**src/rtl/ha_mul_pkg.sv**
```systemverilog
// Shared constants and the row-weighting function for the 8x8 approximate
// multiplier's half-adder array and its reduction pipeline.
package ha_mul_pkg;

  localparam int N_ARR = 4;
  localparam int T_W   = 9;
  localparam int B_W   = 7;
  localparam int P_W   = 16;

  // Bottom rows sit two columns above their top-row partner.
  localparam int B_OFS = 2;

  function automatic int row_base(input int k);
    return 2 * k;
  endfunction

  // A_k: top row rooted at column 2k, bottom row at 2k+2, truncated to P_W bits.
  function automatic logic [P_W-1:0] row_weight(input logic [T_W-1:0] t,
                                                input logic [B_W-1:0] b,
                                                input int k);
    logic [P_W-1:0] tw;
    logic [P_W-1:0] bw;
    tw = P_W'(t) << row_base(k);
    bw = P_W'(b) << (row_base(k) + B_OFS);
    return tw + bw;
  endfunction

endpackage

```
**src/rtl/ha_row_weight.sv**
```systemverilog
// Combinational column weighting of one ha_array top/bottom row pair.
module ha_row_weight
  import ha_mul_pkg::*;
#(
  parameter int K = 0
) (
  input  logic [T_W-1:0] t,
  input  logic [B_W-1:0] b,
  output logic [P_W-1:0] a
);

  assign a = row_weight(t, b, K);

endmodule

```
**src/rtl/ha_array_reduce_pipe.sv**
```systemverilog
// Two-stage valid/ready pipeline that accumulates the four weighted ha_array
// row pairs into the 16-bit product.
module ha_array_reduce_pipe
  import ha_mul_pkg::*;
(
  input  logic           clk,
  input  logic           rst,
  input  logic           in_valid,
  output logic           in_ready,
  input  logic [T_W-1:0] ha_array_0_t,
  input  logic [T_W-1:0] ha_array_1_t,
  input  logic [T_W-1:0] ha_array_2_t,
  input  logic [T_W-1:0] ha_array_3_t,
  input  logic [B_W-1:0] ha_array_0_b,
  input  logic [B_W-1:0] ha_array_1_b,
  input  logic [B_W-1:0] ha_array_2_b,
  input  logic [B_W-1:0] ha_array_3_b,
  output logic           out_valid,
  input  logic           out_ready,
  output logic [P_W-1:0] out_prod
);

  // Handshake: a beat moves on a port only in a cycle where valid && ready
  // are both high at the clock edge; valid never depends on ready, and data
  // is held stable while valid is high and ready is low.

  logic [T_W-1:0] t_arr [N_ARR];
  logic [B_W-1:0] b_arr [N_ARR];
  logic [P_W-1:0] a_row [N_ARR];

  assign t_arr[0] = ha_array_0_t;
  assign t_arr[1] = ha_array_1_t;
  assign t_arr[2] = ha_array_2_t;
  assign t_arr[3] = ha_array_3_t;
  assign b_arr[0] = ha_array_0_b;
  assign b_arr[1] = ha_array_1_b;
  assign b_arr[2] = ha_array_2_b;
  assign b_arr[3] = ha_array_3_b;

  for (genvar k = 0; k < N_ARR; k++) begin : g_row
    ha_row_weight #(.K(k)) u_row (
      .t (t_arr[k]),
      .b (b_arr[k]),
      .a (a_row[k])
    );
  end

  logic           v1;
  logic           v2;
  logic [P_W-1:0] s01;
  logic [P_W-1:0] s23;
  logic           adv2;
  logic           accept;

  // No skid buffer: in_ready is combinational from out_ready.
  assign adv2      = !v2 || out_ready;
  assign in_ready  = !v1 || adv2;
  assign accept    = in_valid && in_ready;
  assign out_valid = v2;

  always_ff @(posedge clk) begin
    if (rst) begin
      v1       <= 1'b0;
      v2       <= 1'b0;
      s01      <= '0;
      s23      <= '0;
      out_prod <= '0;
    end else begin
      if (accept) begin
        s01 <= a_row[0] + a_row[1];
        s23 <= a_row[2] + a_row[3];
      end
      if (accept)    v1 <= 1'b1;
      else if (adv2) v1 <= 1'b0;

      if (adv2) begin
        v2 <= v1 ? 1'b1 : (out_ready ? 1'b0 : v2);
        if (v1) out_prod <= s01 + s23;
      end
    end
  end

endmodule

```
**config.mk**
```make
export PLATFORM = ihp-sg13g2
export DESIGN_NAME = ha_array_reduce_pipe
export DESIGN_NICKNAME = d
export VERILOG_FILES = /design/src/rtl/ha_mul_pkg.sv /design/src/rtl/ha_row_weight.sv /design/src/rtl/ha_array_reduce_pipe.sv
export SDC_FILE = /design/constraint.sdc
export NUM_CORES = 1
export LEC_CHECK = 0
export BUFFER_PORTS_ARGS = -buffer_cell sg13g2_buf_2
export CAP_MARGIN = 20
export CORE_MARGIN = 18
export CORE_UTILIZATION = 29
export DETAILED_ROUTE_END_ITERATION = 10
export GPL_TIMING_DRIVEN = 1
export MAX_ROUTING_LAYER = Metal4
export PLACE_DENSITY_LB_ADDON = 0.25
export SETUP_SLACK_MARGIN = 0.05
export SYNTH_ARGS = -nofsm -noshare
export SYNTH_HDL_FRONTEND = slang
export SYNTH_SLANG_ARGS = --single-unit
```
**constraint.sdc**
```tcl
create_clock -name clk -period 1.9 [get_ports clk]
set_clock_uncertainty 0.15 [all_clocks]
set_input_delay 0 -clock clk [delete_from_list [all_inputs] [get_ports clk]]
set_output_delay 0 -clock clk [all_outputs]
set_load 0.005 [all_outputs]
```
==> impl_metrics.tcl <==
set metrics [dict create \
    period_minus_slack_ns 1.94 \
    grt_pass1_wl_um 27500 \
    io-pin-count 86 \
    holdWs_ns 0.0394 \
    slew_headroom_pct 88.4 \
    synth_top_area_cell "dfrbpq_1" \
    cts_tree "done" \
    avgViaCountPerCell 5.19 \
    criticalPathCategory "in2reg" \
    antenna_found_initial 0 \
    synthTopCellsByArea "dfrbpq_1, xnor2_1, nand2_1" \
    ys_ff_latch 43 \
    total_power_mw 3.34 \
    grt_max_degree 9 \
    wl_per_cell_um 18.5 \
    synthFlopType "dfrbpq_1" \
    hp-class "in2reg" \
    track_usage_pct 7.85 \
    die-area_mm2 0.0397 \
    num_antenna_cells 0 \
    dr.pass1.iters 4 \
    hold_viol 0 \
    cts_buffer_depth 2 \
    finalSetupTns_ns -0.115 \
    worst_path_max_delay_cell "a21o_1" \
    fmax_mhz 516 \
    io_buffers 85 \
    synth.top_cell.area_share_pct 27.3 \
    coreArea_mm2 0.0258 \
    crit_path_cell_trace "buf_16 -> a21o_1 -> a221oi_1 -> buf_2 -> buf_1 -> buf_1 -> or3_1 -> a22oi_1 -> nor4_1 -> a221oi_1 -> buf_2 -> a21o_1 -> and2_1 -> a21o_1 -> buf_1 -> o21ai_1 -> nand3_1 -> a22oi_1" \
    synth_simple_gate_area_share_pct 28.5 \
    ant_nets 0 \
    grt_pass1_vias 4935 \
    synth_area_per_cell_um2 12.5 \
    tightest_slew_ns 0.291 \
    cts_root_buf "buf_8" \
    p_leak_nw 990 \
    yosysSeqAreaShare_pct 27.3 \
    nNetsFinal 975 \
    drt_iter0_drc 191 \
    maxSlewViolCount 0 \
    fp.dieH_um 199 \
    critPathTopFamily "compound AO/OA/AOI/OAI gates" \
    post-dp-hpwl_um 13600 \
    yosysWarnings 1 \
    synth_xor_area_share_pct 17.5 \
    max-cap-violations 0 \
    clkSinkCount 43 \
    ir_worst_vdd_uv 13200 \
    fin_ws_ns -0.0390 \
    max_stage_delay_ns 0.18 \
    synth_compound_area_share_pct 21.0 \
    synthesis.area_mm2 0.00773 \
    yosysMostFrequentCell "nand2_1" \
    route.vias.total 4725 \
    synthDistinctLibCells 33 \
    die_w_um 199 \
    overflow 0 \
    drv_fanout 0 \
    gp_congestion 0.607 \
    crit_arrival_ns 1.83 \
    htreeDepth 3 \
    area_growth_pct 38.2 \
    rsz0062_at_grt "true" \
    nWellTaps 0 \
    drive_gt1_share_pct 17.8 \
    synth_common_cells "nand2_1, a21oi_1, xnor2_1" \
    required_ns 1.79 \
    worst_setup_path_end_kind "flip-flop" \
    synth_comb_area_leader "simple AND/OR/NAND/NOR gates" \
    start_kind "input port" \
    utilization_pct 41.3 \
    row_count 42 \
    synthMuxAreaShare_pct 0.470 \
    syn_inst 617 \
    crit_fanout 5 \
    setup_viol 5 \
    power_density_mw_per_mm2 312 \
    violations "setup timing" \
    cts_buffers 9 \
    clk_latency_ns 0.17 \
    initial_core_util_pct 29.9 \
    wirelength_um 16900 \
    finalCritPeriodShare_pct 102 \
    path_buf_inv 6 \
    status "finished, violations left" \
    drc 0 \
    clk_pin_slew_ns 0.03 \
]
-- final cells by class --
cell class                      count  area, um2
Clock buffer                        9        212
Tie cell                           43        312
Timing Repair Buffer              269       2490
Multi-Input combinational cell    518       5410
Fill cell                        1712      15200
Clock inverter                      5       27.2
Inverter                           23        125
Sequential cell                    43       2110
-- worst reg2reg max path: cells and delay by family (launching register included) --
kind	cells	stage delay, ns
AO/OA/AOI/OAI	8	0.94
AND/OR/NAND/NOR	3	0.32
flip-flops	1	0.19
buffers and inverters	1	0.12
XOR/XNOR	1	0.11
-- worst paths after layout --
check,cells after the start,endpoint,from,slack [ns]
setup / recovery,18,s23[15],ha_array_2_t[2],-0.04
hold / removal,5,s01[3],ha_array_1_t[1],0.04
hold reg to reg,2,out_prod[8],out_prod[8],0.14
setup reg to reg,13,out_prod[15],s23[5],-0.03
-- sequential cells by signal (all words and copies together), names as in the netlist --
name / cells
s01: 13
s23: 12
out_valid: 1
out_prod: 16
v1: 1
-- cells in the final DEF, fill, tap and decap left out, types with 8 or more instances in the layout --
cell type,count
a21o_1,14
a21oi_1,57
a21oi_2,15
a221oi_1,17
a22oi_1,8
and2_1,13
buf_1,147
buf_2,101
buf_8,15
dfrbpq_1,40
dlygate4sd3_1,11
inv_1,28
nand2_1,86
nand3_1,16
nor2_1,62
nor3_1,16
nor3_2,8
o21ai_1,50
or2_1,9
tiehi,43
xnor2_1,69
xor2_1,24
-- routing by layer --
metal   GRT usage, %  wire length [um]
Metal4             0               205
Metal2          14.4              9720
Metal3          8.85              6940
Metal5             -                 0
-- metrics by stage --
| stage | setup WS (ns) | instances | area, um2 |
|---|---|---|---|
| after CTS | 0.0103 | 901 | 10300 |
| after global routing | -0.183 | 910 | 10700 |
| final | -0.0390 | 910 | 10700 |
| after detailed placement | -0.221 | 854 | 9650 |
| after global placement | -0.182 | 854 | 9650 |
| after floorplan | -0.111 | 659 | 8170 |
-- power breakdown --
group,switching [mW],internal (mW)
clock,0.238,0.356
combinational,0.661,0.647
sequential,0.0616,1.37
-- repair_timing --
action,CTS,global route
setup buffers,22,15
hold endpoints to repair,10,0
hold buffers,11,0
resized for setup,14,41
setup endpoints to repair,9,16
pin swaps,16,58
-- cells by family (layout without fill, tap and decap cells) --
group / Yosys count / in the layout
AOI/OAI and AO/OA: 161 / 161
xor gates and xnor gates: 93 / 93
buffers and inverters: 55 / 306
DFF: 43 / 43
muxes: 2 / 2
other: 1 / 43
and+or+nand+nor: 262 / 262
Power figures use the tool's default switching activity.
